File: src/rtl/bubble_pkg.sv
// Shared constants and FSM encoding for the bubble-field controller.
// Playfield limits are inclusive pixel coordinates of the 160x120 VGA field.
package bubble_pkg;
  localparam int N_BUB     = 7;
  localparam int X_W       = 8;
  localparam int Y_W       = 7;
  localparam int X_MAX     = 159;
  localparam int Y_TOP     = 0;
  localparam int Y_BOT     = 119;
  localparam int FAST_STEP = 3;

  typedef enum logic [2:0] {
    ST_IDLE,
    ST_SEED,
    ST_SPAWN,
    ST_SHOW,
    ST_WAIT,
    ST_ERASE,
    ST_HOLD,
    ST_STEP
  } state_t;
endpackage

File: src/rtl/bubble_field_ctrl_if.sv
// Draw handshake plus the published bubble coordinates and the swimmer collision inputs.
interface bubble_field_ctrl_if;
  import bubble_pkg::*;

  logic                   plot_req;
  logic                   plot_ack;
  logic                   erase;
  logic [N_BUB-1:0]       collide;
  logic                   ubound;
  logic [N_BUB*X_W-1:0]   bub_x;
  logic [N_BUB*Y_W-1:0]   bub_y;
  logic [N_BUB-1:0]       bub_valid;

  modport master (
    output plot_req, erase, bub_x, bub_y, bub_valid,
    input  plot_ack, collide, ubound
  );

  modport slave (
    input  plot_req, erase, bub_x, bub_y, bub_valid,
    output plot_ack, collide, ubound
  );
endinterface

File: src/rtl/bubble_lfsr.sv
// Fibonacci LFSR (taps on the two top bits) with seed load and zero-seed guard.
module bubble_lfsr #(
  parameter int W      = 15,
  parameter int SEED_W = 10
) (
  input  logic              clock,
  input  logic              resetn,
  input  logic              load,
  input  logic [SEED_W-1:0] seed,
  output logic [W-1:0]      value
);
  logic [W-1:0] value_reg;
  logic [W-1:0] value_next;

  always_comb begin
    value_next = {value_reg[W-2:0], value_reg[W-1] ^ value_reg[W-2]};
    if (load) begin
      // An all-zero state would lock the register forever.
      value_next = (seed == '0) ? W'(1) : W'(seed);
    end
  end

  always_ff @(posedge clock) begin
    if (!resetn) begin
      value_reg <= W'(1);
    end else begin
      value_reg <= value_next;
    end
  end

  assign value = value_reg;
endmodule

File: src/rtl/bubble_field_ctrl.sv
// Bubble-field controller: spawns, moves and respawns N_BUB bubbles and sequences
// draw/erase requests to the VGA path, publishing coordinates once per frame.
module bubble_field_ctrl
  import bubble_pkg::*;
#(
  parameter int               LFSR_W    = 15,
  parameter int               LIFE      = 20,
  parameter logic [N_BUB-1:0] RISE_MASK = 7'b1111100
) (
  input  logic                       clock,
  input  logic                       resetn,
  input  logic [9:0]                 seed,
  input  logic                       seed_load,
  input  logic                       frame_tick,
  input  logic                       step_tick,
  bubble_field_ctrl_if.master        bus,
  output logic [4:0]                 life_cnt
);
  typedef logic [Y_W:0] yext_t;

  state_t            state_reg;
  state_t            state_next;
  logic [4:0]        life_reg;
  logic [4:0]        life_next;
  logic [LFSR_W-1:0] lfsr_value;
  logic              seed_now;
  logic              publish;

  assign seed_now = (state_reg == ST_SEED);

  bubble_lfsr #(
    .W      (LFSR_W),
    .SEED_W (10)
  ) u_lfsr (
    .clock  (clock),
    .resetn (resetn),
    .load   (seed_now),
    .seed   (seed),
    .value  (lfsr_value)
  );

  always_ff @(posedge clock) begin
    if (!resetn) begin
      state_reg <= ST_IDLE;
      life_reg  <= '0;
    end else begin
      state_reg <= state_next;
      life_reg  <= life_next;
    end
  end

  always_comb begin
    state_next   = state_reg;
    life_next    = life_reg;
    bus.plot_req = 1'b0;
    bus.erase    = 1'b0;
    case (state_reg)
      ST_IDLE:  state_next = ST_SEED;
      ST_SEED:  state_next = ST_SPAWN;
      ST_SPAWN: begin
        life_next  = '0;
        state_next = ST_SHOW;
      end
      ST_SHOW: begin
        bus.plot_req = 1'b1;
        if (bus.plot_ack) state_next = ST_WAIT;
      end
      ST_WAIT:  if (frame_tick) state_next = ST_ERASE;
      ST_ERASE: begin
        bus.plot_req = 1'b1;
        bus.erase    = 1'b1;
        if (bus.plot_ack) state_next = ST_HOLD;
      end
      ST_HOLD:  if (step_tick) state_next = ST_STEP;
      ST_STEP: begin
        life_next  = life_reg + 5'd1;
        state_next = (life_next == 5'(LIFE)) ? ST_SPAWN : ST_SHOW;
      end
      default:  state_next = ST_IDLE;
    endcase
    // A reseed abandons whatever handshake is open.
    if (seed_load && state_reg != ST_IDLE) state_next = ST_SEED;
  end

  assign publish  = (state_next == ST_SHOW) && (state_reg != ST_SHOW);
  assign life_cnt = life_reg;

  for (genvar gi = 0; gi < N_BUB; gi++) begin : g_chan
    localparam int ROT = (3 * gi) % LFSR_W;

    logic [LFSR_W-1:0] rot;
    logic [X_W-1:0]    raw_x;
    logic [X_W-1:0]    cand_x;
    logic [Y_W-1:0]    raw_y;
    logic [Y_W-1:0]    cand_y;
    yext_t             y_ext;
    yext_t             y_mov;
    logic              out_of_range;
    logic [X_W-1:0]    wx_reg, wx_next, px_reg;
    logic [Y_W-1:0]    wy_reg, wy_next, py_reg;
    logic              wv_reg, wv_next, pv_reg;

    // Per-channel rotation decorrelates the channels drawn from one LFSR.
    assign rot    = (lfsr_value << ROT) | (lfsr_value >> ((LFSR_W - ROT) % LFSR_W));
    assign raw_x  = rot[LFSR_W-1 -: X_W];
    assign raw_y  = rot[Y_W-1:0];
    assign cand_x = (raw_x > X_W'(X_MAX)) ? raw_x - X_W'(X_MAX + 1) : raw_x;
    assign cand_y = (raw_y > Y_W'(Y_BOT)) ? raw_y - Y_W'(Y_BOT + 1) : raw_y;
    assign y_ext  = {1'b0, wy_reg};

    always_comb begin
      y_mov = y_ext;
      if (!RISE_MASK[gi]) begin
        y_mov = y_ext + (bus.collide[gi] ? yext_t'(FAST_STEP) : yext_t'(1));
      end else if (bus.collide[gi] && !bus.ubound) begin
        y_mov = y_ext - yext_t'(FAST_STEP);
      end else if (bus.collide[gi]) begin
        y_mov = y_ext;
      end else if (bus.ubound) begin
        y_mov = y_ext + yext_t'(1);
      end else begin
        y_mov = y_ext - yext_t'(1);
      end
    end

    // The extra MSB catches rising past the top row (Y_TOP is row 0).
    assign out_of_range = y_mov[Y_W] || (y_mov > yext_t'(Y_BOT));

    always_comb begin
      wx_next = wx_reg;
      wy_next = wy_reg;
      wv_next = wv_reg;
      if (state_reg == ST_SPAWN) begin
        wx_next = cand_x;
        wy_next = cand_y;
        wv_next = 1'b1;
      end else if (state_reg == ST_STEP && wv_reg) begin
        if (out_of_range) begin
          wx_next = cand_x;
          wy_next = cand_y;
        end else begin
          wy_next = y_mov[Y_W-1:0];
        end
      end
    end

    always_ff @(posedge clock) begin
      if (!resetn) begin
        wx_reg <= '0;
        wy_reg <= '0;
        wv_reg <= 1'b0;
        px_reg <= '0;
        py_reg <= '0;
        pv_reg <= 1'b0;
      end else begin
        wx_reg <= wx_next;
        wy_reg <= wy_next;
        wv_reg <= wv_next;
        if (publish) begin
          px_reg <= wx_next;
          py_reg <= wy_next;
          pv_reg <= wv_next;
        end
      end
    end

    assign bus.bub_x[gi*X_W +: X_W] = px_reg;
    assign bus.bub_y[gi*Y_W +: Y_W] = py_reg;
    assign bus.bub_valid[gi]        = pv_reg;
  end
endmodule

File: src/flat_wrapper.sv
// flat-port wrapper written by rule: the top's interface ports become plain ports
module bubble_field_ctrl_flat import bubble_pkg::*;
#(
  parameter int               LFSR_W    = 15,
  parameter int               LIFE      = 20,
  parameter logic [N_BUB-1:0] RISE_MASK = 7'b1111100
)
  (clock, resetn, seed, seed_load, frame_tick, step_tick, life_cnt, bus_plot_req, bus_erase, bus_bub_x, bus_bub_y, bus_bub_valid, bus_plot_ack, bus_collide, bus_ubound);
  bubble_field_ctrl_if bus_i ();
  input  logic clock;
  input  logic resetn;
  input  logic [9:0] seed;
  input  logic seed_load;
  input  logic frame_tick;
  input  logic step_tick;
  output logic [4:0] life_cnt;
  output wire logic [$bits(bus_i.plot_req)-1:0] bus_plot_req;
  output wire logic [$bits(bus_i.erase)-1:0] bus_erase;
  output wire logic [$bits(bus_i.bub_x)-1:0] bus_bub_x;
  output wire logic [$bits(bus_i.bub_y)-1:0] bus_bub_y;
  output wire logic [$bits(bus_i.bub_valid)-1:0] bus_bub_valid;
  input wire logic [$bits(bus_i.plot_ack)-1:0] bus_plot_ack;
  input wire logic [$bits(bus_i.collide)-1:0] bus_collide;
  input wire logic [$bits(bus_i.ubound)-1:0] bus_ubound;
  assign bus_plot_req = bus_i.plot_req;
  assign bus_erase = bus_i.erase;
  assign bus_bub_x = bus_i.bub_x;
  assign bus_bub_y = bus_i.bub_y;
  assign bus_bub_valid = bus_i.bub_valid;
  assign bus_i.plot_ack = bus_plot_ack;
  assign bus_i.collide = bus_collide;
  assign bus_i.ubound = bus_ubound;
  bubble_field_ctrl #(.LFSR_W(LFSR_W), .LIFE(LIFE), .RISE_MASK(RISE_MASK)) u_core (.clock(clock), .resetn(resetn), .seed(seed), .seed_load(seed_load), .frame_tick(frame_tick), .step_tick(step_tick), .bus(bus_i), .life_cnt(life_cnt));
endmodule
File: config.mk
export PLATFORM = ihp-sg13g2
export DESIGN_NAME = bubble_field_ctrl_flat
export DESIGN_NICKNAME = d
export VERILOG_FILES = /design/src/rtl/bubble_pkg.sv /design/src/rtl/bubble_field_ctrl_if.sv /design/src/rtl/bubble_lfsr.sv /design/src/rtl/bubble_field_ctrl.sv /design/src/flat_wrapper.sv
export SDC_FILE = /design/constraint.sdc
export NUM_CORES = 1
export LEC_CHECK = 0
export ABC_AREA = 1
export BUFFER_PORTS_ARGS = -buffer_cell sg13g2_buf_1
export CORE_MARGIN = 25
export CORE_UTILIZATION = 54
export CTS_CLUSTER_SIZE = 5
export DETAILED_ROUTE_END_ITERATION = 10
export PLACE_DENSITY = 0.81
export SLEW_MARGIN = 20
export SYNTH_ARGS = -nofsm -noshare
export SYNTH_HDL_FRONTEND = slang
export SYNTH_HIERARCHICAL = 1
export SYNTH_SLANG_ARGS = --single-unit
File: constraint.sdc
create_clock -name clock -period 3.9 [get_ports clock]
set_clock_uncertainty 0.05 [all_clocks]
set_input_delay 0.195 -clock clock [delete_from_list [all_inputs] [get_ports clock]]
set_output_delay 0.195 -clock clock [all_outputs]
set_load 0.02 [all_outputs]
==> flow_results.org, run 1 <==
** Status
- Run status :: finished, final reports clean

** Placed design
- Placer congestion estimate :: 0.539
- The wire-length estimate of the detail-placed layout is 44,200 um.
- Placed Cells :: 2,183
- During placement, the flow inserted port buffers numbering 142.
- Post-Place Setup Slack :: 0.900 ns

** Setup path
- Standard cell with the maximum stage delay on the critical path :: sg13g2_buf_1
- The cell that appears most often on the critical path is sg13g2_buf_1.
- Number of cells on the worst reg-to-reg path :: 14
- Critical register-to-register path startpoint :: u_core/g_chan[5].wy_reg[2]
- At the worst endpoint, the required time is 4.05 ns.
- STA classifies the critical path startpoint as an input pin.
- Critical path cell sequence :: buf_1 -> buf_1 -> buf_1 -> buf_1 -> buf_1 -> xor2_1 -> inv_1 -> nand3_1 -> nand2_1 -> nand2_1 -> xnor2_1 -> nand3_1 -> nand2_1 -> nand2_1 -> nand3_1 -> nand2_1 -> buf_1 -> buf_1 -> o21ai_1 -> a21oi_1
- Kind of end point of the critical path :: flip-flop
- Buffers & Inverters on Critical Path :: 8
- STA puts the critical path data arrival time at 2.91 ns.
- Reg2Reg Setup Slack :: 1.27 ns
- Of all nets on the critical path, the largest fanout is 8.
- Gate family responsible for the most delay along the worst path :: buffers and inverters
- Worst setup path category :: in2reg
- The largest single stage delay on the critical path is 0.23 ns.
- The endpoint identified for the worst register-to-register timing path is u_core/g_chan[5].wx_reg[0].

** Logic synthesis
- After synthesis, the netlist uses 34 different library cells.
- The synthesized design contains 247 register bits.
- Of the post-synthesis cell area, the dominant cell type holds 48.0%.
- Synthesis handed over a netlist of 1,790 instances.
- Synth warnings :: 5
- The cell area that synthesis handed to floorplanning was 0.0252 mm2.
- Summing the sequential cell areas from Yosys gives 48.0% of the chip area.
- In this run the mean area of a mapped cell was 14.1 um2.
- Cell taking the most area after synthesis :: sg13g2_dfrbpq_1
- Largest cells by area after synthesis :: sg13g2_dfrbpq_1, sg13g2_o21ai_1, sg13g2_nand2_1
- The most used flip-flop cell after synthesis is sg13g2_dfrbpq_1.

** Worst hold path
- The path class of the tightest hold or removal check is in2reg.
- The worst hold path terminates at u_core/u_lfsr/value[1].
- The worst hold path begins at seed[1].
- Cell depth of the worst min-delay path :: 3

** GRT
- The via count of the first global-routing pass came to 12,700.
- After global routing the overflow that remains totals 0.
- Wire length of the first global-routing pass :: 86,300 um
- Overall track demand over capacity in global routing :: 10.4%
- Entering global routing, the biggest net connects 9 pins.
- The number of antenna violations at the first check in global routing came to 0.

** CTS
- Gates resized during post-CTS repair numbered 0.
- Total CTS buffers :: 59
- The H-tree was split into 3 levels.
- Clock insertion delay at the later pin of the skew report :: 0.34 ns
- CTS placed an instance of sg13g2_buf_8 at the clock tree root.
- Maximum buffer depth of the clock tree :: 3
- TritonCTS Sinks :: 247
- TritonCTS built the clock tree.
- Clock transition time at the flip-flop clock pins of the worst setup and hold paths :: 0.02 ns

** Drt
- DRC violation count after routing :: 0
- The first routing iteration left 1,017 violations.
- Total number of vias :: 13,200
- Drt first pass iters :: 5
- Routed len/inst :: 25.2 um
- ANT nets after route :: 0
- The routed design has 56,800 um of wire.
- Via density per instance :: 5.86

** Timing
- Final setup vio count :: 0
- Max_slew headroom :: 80.8%
- Setup slack of the critical path after layout :: 1.14 ns
- Setup total negative slack on the finished layout was measured at 0 ns.
- The count of pins over their slew limit was 0.
- Slew @ Worst Pin :: 0.482 ns
- After layout, the worst path uses 70.8% of the clock period.
- F_max :: 0.362 GHz
- The final count of hold timing violations is 0.
- The number of max-fanout violations in the final report was 0.
- RSZ-0062 raised after global routing :: no
- The smallest clock period supported by the final layout is computed as 2.76 ns.
- Hold timing on the final database bottoms out at a slack of 0.0353 ns.

** Power
- Peak supply drop :: 6160 uV
- Reported leakage power :: 1120 nW
- Pwr dens :: 260 mW/mm2

** Cells and area
- At the end of the flow, the number of nets in the layout was 2,273.
- Excluding fillers, the count of instances in the completed layout stands at 2,254.
- From synthesis to final layout, the design area changed by 21.7%.
- In the final layout, the share of cells above drive strength 1 is 5.72%.
- Core utilization of the finished layout :: 67.3%
- The number of antenna diodes in the final layout is 0.

** Floorplanning
- Tap cell instance count :: 0
- Placeable core area :: 0.0456 mm2
- Number of top-level pins :: 143
- The floorplan step set the die width to 266 um.
- Measured along the y axis, the die boundary spans 266 um.
- Initial Util :: 55.3%
- The die covers 0.0708 mm2.
- The initialized floorplan defines 56 standard-cell rows.

** Flow run
- MaxCap Viol Count :: 0
-- timing repair --
action,4_1_cts,5_1_grt
setup buffers,0,0
hold buffers,3,2
endpoints found under the hold margin,3,2
-- through the flow --
step / total power, mW / instance area (um2)
finish: 7.98 / 30700
global route: 8.21 / 30700
CTS: 7.98 / 30700
detailed placement: 4.81 / 27800
global placement: 4.78 / 27800
floorplan: 4.51 / 27000
-- final cells by class --
cell class	count	area, um2
Clock buffer	66	2780
Fill cell	2224	14900
Inverter	141	800
Multi-Input combinational cell	1279	11200
Sequential cell	247	12100
Tie cell	247	1790
Timing Repair Buffer	274	2040
-- worst register-to-register path: stages, from the launching register on --
cell and delay [ns]:
sg13g2_dfrbpq_1 0.24, sg13g2_xor2_1 0.15, sg13g2_o21ai_1 0.19, sg13g2_nand3_1 0.17, sg13g2_nand2_2 0.06, sg13g2_nand2_2 0.06, sg13g2_o21ai_1 0.10, sg13g2_o21ai_1 0.16
sg13g2_nand2_2 0.10, sg13g2_nand2_2 0.09, sg13g2_o21ai_1 0.40, sg13g2_buf_1 0.29, sg13g2_buf_2 0.20, sg13g2_o21ai_1 0.14, sg13g2_nor2_1 0.10
-- worst max-delay path by stage --
stage                    start                         end  slack, ns  cells after the start
detailed placement  bus_ubound  u_core/g_chan[6].px_reg[5]       0.90                     20
global route        bus_ubound  u_core/g_chan[6].px_reg[5]       0.91                     20
CTS                 bus_ubound  u_core/g_chan[6].px_reg[5]       1.22                     20
floorplan           bus_ubound  u_core/g_chan[5].px_reg[5]       2.04                     16
global placement    bus_ubound  u_core/g_chan[6].px_reg[6]       1.06                     20
finish              bus_ubound  u_core/g_chan[6].px_reg[5]       1.14                     20
-- report_power, final --
| group | switching [mW] | internal (mW) |
|---|---|---|
| registers | 0.104 | 3.75 |
| logic | 0.661 | 0.291 |
| clock network | 0.918 | 2.25 |
-- layout by cell type, fill, tap and decap left out, types with 2 or more instances in the layout --
master and count:
sg13g2_nand3b_1 5, sg13g2_buf_16 56, sg13g2_and3_1 2, sg13g2_nand3_1 88, sg13g2_nand2b_1 11, sg13g2_a21o_1 7, sg13g2_buf_1 268, sg13g2_a21oi_1 192
sg13g2_o21ai_1 261, sg13g2_nand2_2 31, sg13g2_nor2b_2 5, sg13g2_and2_1 15, sg13g2_xnor2_1 38, sg13g2_nor2_1 242, sg13g2_dlygate4sd3_1 5, sg13g2_xor2_1 14
sg13g2_a21oi_2 10, sg13g2_inv_1 131, sg13g2_nor3_1 33, sg13g2_nor2b_1 26, sg13g2_nand2_1 273, sg13g2_nand4_1 5, sg13g2_nor2_2 6, sg13g2_inv_2 8
sg13g2_a221oi_1 2, sg13g2_or2_1 3, sg13g2_tiehi 247, sg13g2_nor4_1 2, sg13g2_dfrbpq_1 247, sg13g2_a22oi_1 8, sg13g2_buf_8 10
-- cells by family (layout without fill, tap and decap cells) --
kind of cell	Yosys count	after routing	synth area share, %
AND/OR/NAND/NOR	747	747	23.7
AO/OA/AOI/OAI	480	480	17.7
buffers and inverters	262	481	7.59
XOR/XNOR	52	52	2.99
other	2	247	0.0576
flip-flops	247	247	48.0
-- routing by layer --
metal / GRT usage (%) / vias to the layer above / routed length [um]
Metal3: 16.0 / 557 / 24300
Metal1: - / 6726 / -
Metal5: 0 / - / 10
Metal4: 0.498 / 2 / 3540
Metal2: 26.4 / 5915 / 29000
-- cells in the mapped netlist, types with 11 or more instances --
master,instances
sg13g2_nor2b_1,26
sg13g2_and2_1,15
sg13g2_nand2_2,31
sg13g2_nor2_1,242
sg13g2_inv_1,131
sg13g2_xor2_1,14
sg13g2_nand3_1,88
sg13g2_nand2_1,273
sg13g2_a21oi_1,192
sg13g2_buf_1,94
sg13g2_buf_2,11
sg13g2_xnor2_1,38
sg13g2_dfrbpq_1,247
sg13g2_nor3_1,33
sg13g2_nand2b_1,11
sg13g2_o21ai_1,261
Power figures use the tool's default switching activity.
==> run 2, diff against run 1 <==
- clock period: 3.9 -> 2.7 ns (I/O delays scaled with it)
==> run 2 against run 1 <==
  * Highest routed layer unchanged
  * Worst setup slack worse by 0.79 ns
  * Wire length is 1.9% higher
  * Largest cell class unchanged
  * Total power is 45% higher
  * Sequential share of layout area is 0.33 points lower
  * Cell area is 0.84% higher
  * Clock power is 44% higher
==> flow_results.org, run 2 (synthesis gave the netlist of run 1 again) <==
** Status
- Run status: finished, final reports clean (unchanged).

** Timing
- Final setup TNS :: 0 ns (unchanged)
- Final Max Slew Viols :: 0 (unchanged)
- Slew @ Worst Pin :: 0.442 ns (was 0.482 ns)
- The number of max-fanout violations in the final report is 0 (unchanged).
- Final worst path period share :: 87.0%
- RSZ-0062 raised after global routing: no (unchanged).
- The headroom to the max-slew limit is 82.4% (was 80.8%).
- The setup-violating endpoint count in the final report was 0 (unchanged).
- Derived from the worst setup path, the maximum achievable clock frequency is 0.426 GHz.
- The final count of hold timing violations came to 0 (unchanged).
- Final period demand of the worst path :: 2.35 ns

** Placed design
- The routability-driven placement congestion ratio came to 0.509 (was 0.539).
- The cell area after placement was 0.0280 mm2 (was 0.0278 mm2).
- The count of port buffers added during placement came to 142 (unchanged).
- Final HPWL DP :: 45,100 um (was 44,200 um)

** CTS
- Clock transition time at the flip-flop clock pins of the worst setup and hold paths :: 0.02 ns (about the same)
- The insertion delay of the later-clocked pin in the worst-skew pair was 0.33 ns (was 0.34 ns).
- The number of H-tree branching levels is 3 (unchanged).
- TritonCTS clock tree :: built (unchanged)
- The worst-case clock buffer depth came to 3 (unchanged).
- TritonCTS Sinks :: 247 (unchanged)
- Post-cts repair resize count :: 0 (unchanged)
- Total CTS buffers :: 59 (unchanged)
- CTS Root Cell :: sg13g2_buf_8 (unchanged)

** Drt
- The first-pass iteration count of the detailed router was 5 (unchanged).
- Starting DRC count in detailed routing :: 1,073 (was 1,017)
- DRC violation count after routing :: 0 (unchanged)
- Via density per instance :: 5.89 (was 5.86)
- ANT nets after route :: 0 (unchanged)
- Total number of vias :: 13,400 (was 13,200)
- Wirelength, routed :: 57,900 um (was 56,800 um)
- The wire length per cell is 25.4 um (was 25.2 um).

** Floorplanning
- The die width is 266 um (unchanged).
- Area of the die :: 0.0708 mm2 (unchanged)
- Tap cell instance count :: 0 (unchanged)
- The initial standard-cell utilization of the core is 55.3% (unchanged).
- Placeable core area :: 0.0456 mm2 (unchanged)
- The number of primary I/O pins came to 143 (unchanged).
- The total number of placement rows came to 56 (unchanged).
- Die boundary height :: 266 um (unchanged)

** Flow run
- The count of maximum capacitance violations was 0 (unchanged).

** Setup path
- The nature of the critical path endpoint was a flip-flop (unchanged).
- Gate family responsible for the most delay along the worst path :: buffers and inverters (unchanged)
- Largest fanout of any net on the critical path :: 8 (unchanged)
- Largest stage delay on the critical path :: 0.33 ns (was 0.23 ns)
- The cell type of the slowest stage on the worst timing path is sg13g2_inv_1 (was sg13g2_buf_1).
- The buffers plus inverters on the worst setup path is 5 (was 8).
- Type of element launching the critical path :: flip-flop (was input pin)
- The critical path data arrival time was 2.49 ns (was 2.91 ns).
- The data required time of the critical path came to 2.84 ns (was 4.05 ns).
- Critical path cell sequence :: nand2_1 -> nor2_2 -> inv_1 -> nand2b_1 -> nor2b_1 -> nand2_1 -> inv_1 -> buf_4 -> buf_2 -> buf_1 -> o21ai_1 -> a21oi_1 (was buf_1 -> buf_1 -> buf_1 -> buf_1 -> buf_1 -> xor2_1 -> inv_1 -> nand3_1 -> nand2_1 -> nand2_1 -> xnor2_1 -> nand3_1 -> nand2_1 -> nand2_1 -> nand3_1 -> nand2_1 -> buf_1 -> buf_1 -> o21ai_1 -> a21oi_1)
- Worst setup path category :: reg2reg (was in2reg)

** Cells and area
- Top library cells by usage in the layout, fill and taps aside: sg13g2_buf_1, sg13g2_nand2_1, sg13g2_o21ai_1 (was sg13g2_nand2_1, sg13g2_buf_1, sg13g2_o21ai_1).
- Core utilization of the finished layout :: 67.8% (was 67.3%)
- The post-layout net count is 2,297 (was 2,273).
- Leading cell type in the layout, fill and taps excluded :: sg13g2_buf_1 (was sg13g2_nand2_1)
- Layout area overhead :: 22.8% (was 21.7%)
- The share of post-route cells with drive strength above 1 came to 6.19% (was 5.72%).
- Design area :: 0.0309 mm2 (was 0.0307 mm2)
- Antenna diode count :: 0 (unchanged)

** GRT
- Via count of the first global-routing pass :: 13,000 (was 12,700)
- The global-route wire length before repair came to 89,300 um (was 86,300 um).
- Overall track demand over capacity in global routing :: 10.8% (was 10.4%)
- Largest net degree at the start of global routing :: 9 (unchanged)
- The leftover overflow at the end of global routing came to 0 (unchanged).
- Antenna violations before repair :: 0 (unchanged)

** Power
- Switching share of power :: 21.1% (about the same)
- Pwr dens :: 373 mW/mm2 (was 260 mW/mm2)
- The part of the total power dissipated in the clock network came to 39.6% (was 39.7%).
- Switching power :: 2.44 mW (was 1.68 mW)
- The static leakage came to 1110 nW (was 1120 nW).
- Share of total power in sequential cells :: 48.3% (about the same)
- The internal power summed over all cells is 9.11 mW (was 6.30 mW).
- Peak supply drop :: 13,100 uV (was 6160 uV)
- The share of power burned in combinational logic was 12.1% (was 11.9%).

** Worst hold path
- The type of the worst min-delay path was in2reg (unchanged).
==> run 2: power by group through the flow <==
stage	Clock (mW)	Combinational (mW)	Sequential [mW]
after floorplan	0	0.839	5.68
after global placement	0	1.33	5.60
after detailed placement	0	1.36	5.61
after CTS	4.59	1.39	5.58
after global routing	4.74	1.56	5.61
final	4.57	1.40	5.58
==> run 2: path summary, 6_finish.rpt <==
check / to / cells after the start / start / slack (ns)
max reg2reg: u_core/g_chan[2].py_reg[2] / 12 / u_core/state_reg[2] / 0.35
max: u_core/g_chan[2].py_reg[2] / 12 / u_core/state_reg[2] / 0.35
min reg2reg: u_core/life_cnt[4] / 1 / u_core/life_cnt[4] / 0.25
min: u_core/u_lfsr/value[3] / 3 / seed[3] / 0.01
==> run 2: worst min-delay path: cells and delay by family <==
kind / cells / cell delay, ns
AO/OA/AOI/OAI: 1 / 0.08
buffers and inverters: 2 / 0.13
==> run 2: per-layer routing <==
| layer | routed length [um] | track usage [%] |
|---|---|---|
| Metal4 | 3890 | 0.817 |
| Metal5 | 9 | 0 |
| Metal2 | 29700 | 27.1 |
| Metal3 | 24300 | 16.3 |
==> run 2: timing repair <==
item | in CTS | in global routing
hold buffers | 9 | 0
setup buffers | 0 | 0
hold endpoints to repair | 9 | 0
==> run 2: cell type report <==
cell class              count  area [um2]
clock buffers              66        2780
fillers                  2192       14700
inverters                 141         800
flip-flops and latches    247       12100
tie cells                 247        1790
multi-input cells        1279       11200
repair buffers            298        2290
==> run 2: metrics by stage <==
stage / setup slack, ns / hold WS, ns / power (mW) / cells
6_report: 0.350 / 0.0140 / 11.6 / 2278
3_3_place_gp: 0.292 / 0.239 / 6.94 / 2203
5_1_grt: 0.108 / 0.00267 / 11.9 / 2278
4_1_cts: 0.312 / 0.00584 / 11.6 / 2278
2_1_floorplan: 0.898 / 0.195 / 6.51 / 2035
3_5_place_dp: 0.131 / 0.246 / 6.98 / 2203
==> run 3, diff against run 2 <==
- ABC_AREA: 1 -> not set
- PLACE_DENSITY: 0.81 -> 0.8
==> run 3 against run 2 <==
  * Critical path depth fell by 2
  * Wire length up 1.3%
  * Worst setup slack worse by 0.044 ns
  * Largest cell class unchanged
  * Count of clock-buffer cells in the layout unchanged
  * Total power is 9.5% lower
  * Combinational power down 51%
  * Via count shrank 2.6%
  * Critical path type unchanged
  * Register-to-register slack lost 0.04 ns
  * Sequential cell count stayed put
  * Clock power hardly changed
==> flow_results.org, run 3 <==
** Status
- Run status :: finished, final reports clean (unchanged)

** Timing
- Final period demand of the worst path :: 2.39 ns (was 2.35 ns)
- Final setup TNS :: 0 ns (unchanged)
- Final worst path period share :: 88.7% (was 87.0%)
- The count of pins over their slew limit is 0 (unchanged).
- The worst hold slack across all endpoints is 0.0442 ns (was 0.0140 ns).
- The maximum achievable frequency came to 0.418 GHz (was 0.426 GHz).
- Max-fanout violation count :: 0 (unchanged)
- RSZ-0062 raised after global routing: no (unchanged).
- The slew of the pin with the lowest slew margin came to 0.440 ns (was 0.442 ns).
- Max_slew headroom :: 82.5% (was 82.4%)
- Final hold violation count :: 0 (unchanged)
- Setup slack of the critical path after layout :: 0.306 ns (was 0.350 ns)
- The setup-violating endpoint count in the final report was 0 (unchanged).

** CTS
- CTS H-Tree Depth :: 3 (unchanged)
- Maximum buffer depth of the clock tree :: 3 (unchanged)
- Clock transition time at the flip-flop clock pins of the worst setup and hold paths :: 0.02 ns (about the same)
- The CTS tree is built (unchanged).
- The insertion delay of the later-clocked pin in the worst-skew pair was 0.34 ns (was 0.33 ns).
- The sink count of the clock tree came to 247 (unchanged).
- The master cell of the clock root buffer is sg13g2_buf_8 (unchanged).
- Total CTS buffers :: 59 (unchanged)
- Number of post-CTS setup repair buffers :: 0 (unchanged)

** Power
- Cell internal pwr :: 8.59 mW (was 9.11 mW)
- Reported leakage power :: 1200 nW (was 1110 nW)
- Pwr dens :: 338 mW/mm2 (was 373 mW/mm2)
- Switching share of power :: 17.9% (was 21.1%)
- Logic pwr share :: 6.6% (was 12.1%)
- Peak supply drop :: 6090 uV (was 13,100 uV)
- Switching power :: 1.87 mW (was 2.44 mW)
- The sequential share of power is 49.6% (was 48.3%).
- The part of the total power dissipated in the clock network came to 43.8% (was 39.6%).

** Drt
- Wirelength, routed :: 58,700 um (was 57,900 um)
- The Metal3 wirelength from detailed routing is 25,300 um (was 24,300 um).
- The via total after detailed routing was 13,100 (was 13,400).
- Detailed-routing wirelength on Metal2 :: 29,100 um (was 29,700 um)
- Via density per instance :: 6.17 (was 5.89)
- The wire length per cell is 27.7 um (was 25.4 um).
- The post-route antenna net violation count came to 0 (unchanged).
- The first-pass iteration count of the detailed router came to 6 (was 5).
- Starting DRC count in detailed routing :: 995 (was 1,073)
- The final routed DRC violation total came to 0 (unchanged).
- The wire length on Metal4 was 4170 um (was 3890 um).

** Logic synthesis
- The average cell area after synthesis came to 15.5 um2 (was 14.1 um2).
- The number of flip-flops and latches in the synthesized netlist is 247 (unchanged).
- Top flip-flop cell by instance count after synthesis :: sg13g2_dfrbpq_1 (unchanged)
- Area share of the largest cell type after synthesis :: 46.5% (was 48.0%)
- The library cell with the highest instance count after synthesis was sg13g2_dfrbpq_1 (was sg13g2_nand2_1).
- Share of the yosys chip area belonging to registers :: 46.5% (was 48.0%)
- Cell taking the most area after synthesis :: sg13g2_dfrbpq_1 (unchanged)
- The area of the mapped netlist was 0.0260 mm2 (was 0.0252 mm2).
- Post-synthesis cell type count :: 41 (was 34)
- Commonest cells in the synthesized netlist :: sg13g2_dfrbpq_1, sg13g2_nand2_1, sg13g2_nor2_1 (was sg13g2_nand2_1, sg13g2_o21ai_1, sg13g2_dfrbpq_1)
- Largest cells by area after synthesis: sg13g2_dfrbpq_1, sg13g2_nand3_1, sg13g2_mux2_1 (was sg13g2_dfrbpq_1, sg13g2_o21ai_1, sg13g2_nand2_1).
- Synth warnings :: 5 (unchanged)
- Cell count after synthesis :: 1,678 (was 1,790)

** Cells and area
- The share of post-route cells with drive strength above 1 came to 4.82% (was 6.19%).
- The number of fill cells came to 2,310 (was 2,192).
- Top library cells by usage in the layout, fill and taps aside :: sg13g2_buf_1, sg13g2_dfrbpq_1, sg13g2_tiehi (was sg13g2_buf_1, sg13g2_nand2_1, sg13g2_o21ai_1)
- Core utilization of the finished layout :: 65.6% (was 67.8%)
- The total inserted antenna cells came to 0 (unchanged).
- The most common cell after layout, fill and taps aside was sg13g2_buf_1 (unchanged).
- Layout net count :: 2,137 (was 2,297)
- Layout area overhead :: 19.0% (was 22.8%)

** Placed design
- Quantity of I/O buffers inserted on ports :: 142 (unchanged)
- Final HPWL DP :: 46,500 um (was 45,100 um)
- Placer congestion estimate :: 0.523 (was 0.509)
- The worst slack at placement was 0.379 ns (was 0.131 ns).

** Setup path
- Critical register-to-register path startpoint :: u_core/state_reg[2] (unchanged)
- The critical path startpoint category is a flip-flop (unchanged).
- Worst setup path category :: reg2reg (unchanged)
- The launch point of the worst path is u_core/state_reg[2] (unchanged).
- The maximum fanout along the worst path came to 8 (unchanged).
- The data required time of the critical path is 2.84 ns (about the same).
- The nature of the critical path endpoint was a flip-flop (unchanged).
- The critical path data arrival time is 2.54 ns (was 2.49 ns).

** Floorplanning
- The die width is 270 um (was 266 um).
- Tap cell instance count :: 0 (unchanged)
- The initial standard-cell utilization of the core was 55.2% (was 55.3%).
- The area of the core is 0.0472 mm2 (was 0.0456 mm2).
- The full die area was 0.0726 mm2 (was 0.0708 mm2).
- The number of primary I/O pins was 143 (unchanged).
- The overall die height was 270 um (was 266 um).
- The total number of placement rows was 57 (was 56).

** GRT
- The pin count of the biggest net entering global routing came to 9 (unchanged).
- Wire length of the first global-routing pass :: 89,100 um (was 89,300 um)
- The leftover overflow at the end of global routing was 0 (unchanged).
- Antenna violations before repair :: 0 (unchanged)
- The global-route usage over all layers was 10.4% (was 10.8%).
- The via count of the first global-routing pass is 12,700 (was 13,000).

** Worst hold path
- The type of the worst min-delay path was in2reg (unchanged).
- The start point of the worst hold path was resetn (was seed[3]).

** Flow run
- The count of maximum capacitance violations is 0 (unchanged).
[run 3: cell families (layout without fill, tap and decap cells)]
group	after synthesis	count (layout)	synth area share [%]
AOI/OAI and AO/OA	308	308	11.9
xor gates and xnor gates	31	31	1.73
buffers and inverters	255	450	8.99
DFF	247	247	46.5
muxes	62	62	4.33
other	2	247	0.0558
and+or+nand+nor	773	773	26.5
[run 3: power groups by stage]
| stage | clock network (mW) | logic, mW | registers, mW |
|---|---|---|---|
| after floorplan | 0 | 0.496 | 5.21 |
| after global placement | 0 | 0.647 | 5.22 |
| after detailed placement | 0 | 0.663 | 5.22 |
| after CTS | 4.61 | 0.674 | 5.18 |
| after global routing | 4.76 | 0.759 | 5.19 |
| final | 4.58 | 0.689 | 5.18 |
[run 3: worst paths after layout]
| kind | end | slack [ns] | cells after the start |
|---|---|---|---|
| setup / recovery | u_core/g_chan[2].py_reg[0] | 0.31 | 10 |
| hold reg to reg | u_core/g_chan[2].px_reg[1] | 0.24 | 2 |
| hold / removal | u_core/g_chan[0].wx_reg[5] | 0.04 | 2 |
| setup reg to reg | u_core/g_chan[2].py_reg[0] | 0.31 | 10 |
[run 3: repair_timing]
action | in CTS | in global routing
gates resized for setup | 0 | 0
endpoints found under the hold margin | 2 | 0
setup endpoints to repair | 0 | 0
hold buffers | 5 | 0
[run 3: stage by stage]
step	power, mW	area, um2	instances
after floorplan	5.71	27800	1923
after global placement	5.86	28100	2047
after detailed placement	5.88	28100	2047
after CTS	10.5	31000	2118
after global routing	10.7	31000	2118
final	10.5	31000	2118
[run 3: final cells by class]
cell class,instances,area (um2),area share (%)
timing repair buffer,312,2330,7.51
sequential,247,12100,39.1
clock buffer,66,2780,8.97
inverter,72,394,1.27
tie,247,1790,5.79
multi-input combinational,1174,11600,37.4
[run 3: worst max-delay path, cell delays in order (launching register included)]
cell and delay (ns):
sg13g2_dfrbpq_1 0.22, sg13g2_buf_1 0.18, sg13g2_and3_1 0.25, sg13g2_a221oi_1 0.10, sg13g2_nor2b_1 0.11, sg13g2_nor3_1 0.28, sg13g2_buf_2 0.24, sg13g2_buf_1 0.19
sg13g2_nand2_1 0.21, sg13g2_buf_1 0.26, sg13g2_o21ai_1 0.15
[run 3: layer usage]
layer,share of wire [%],global-route usage (%)
Metal5,0.031,0
Metal4,7.1,0.893
Metal3,43,16.0
Metal2,50,25.8
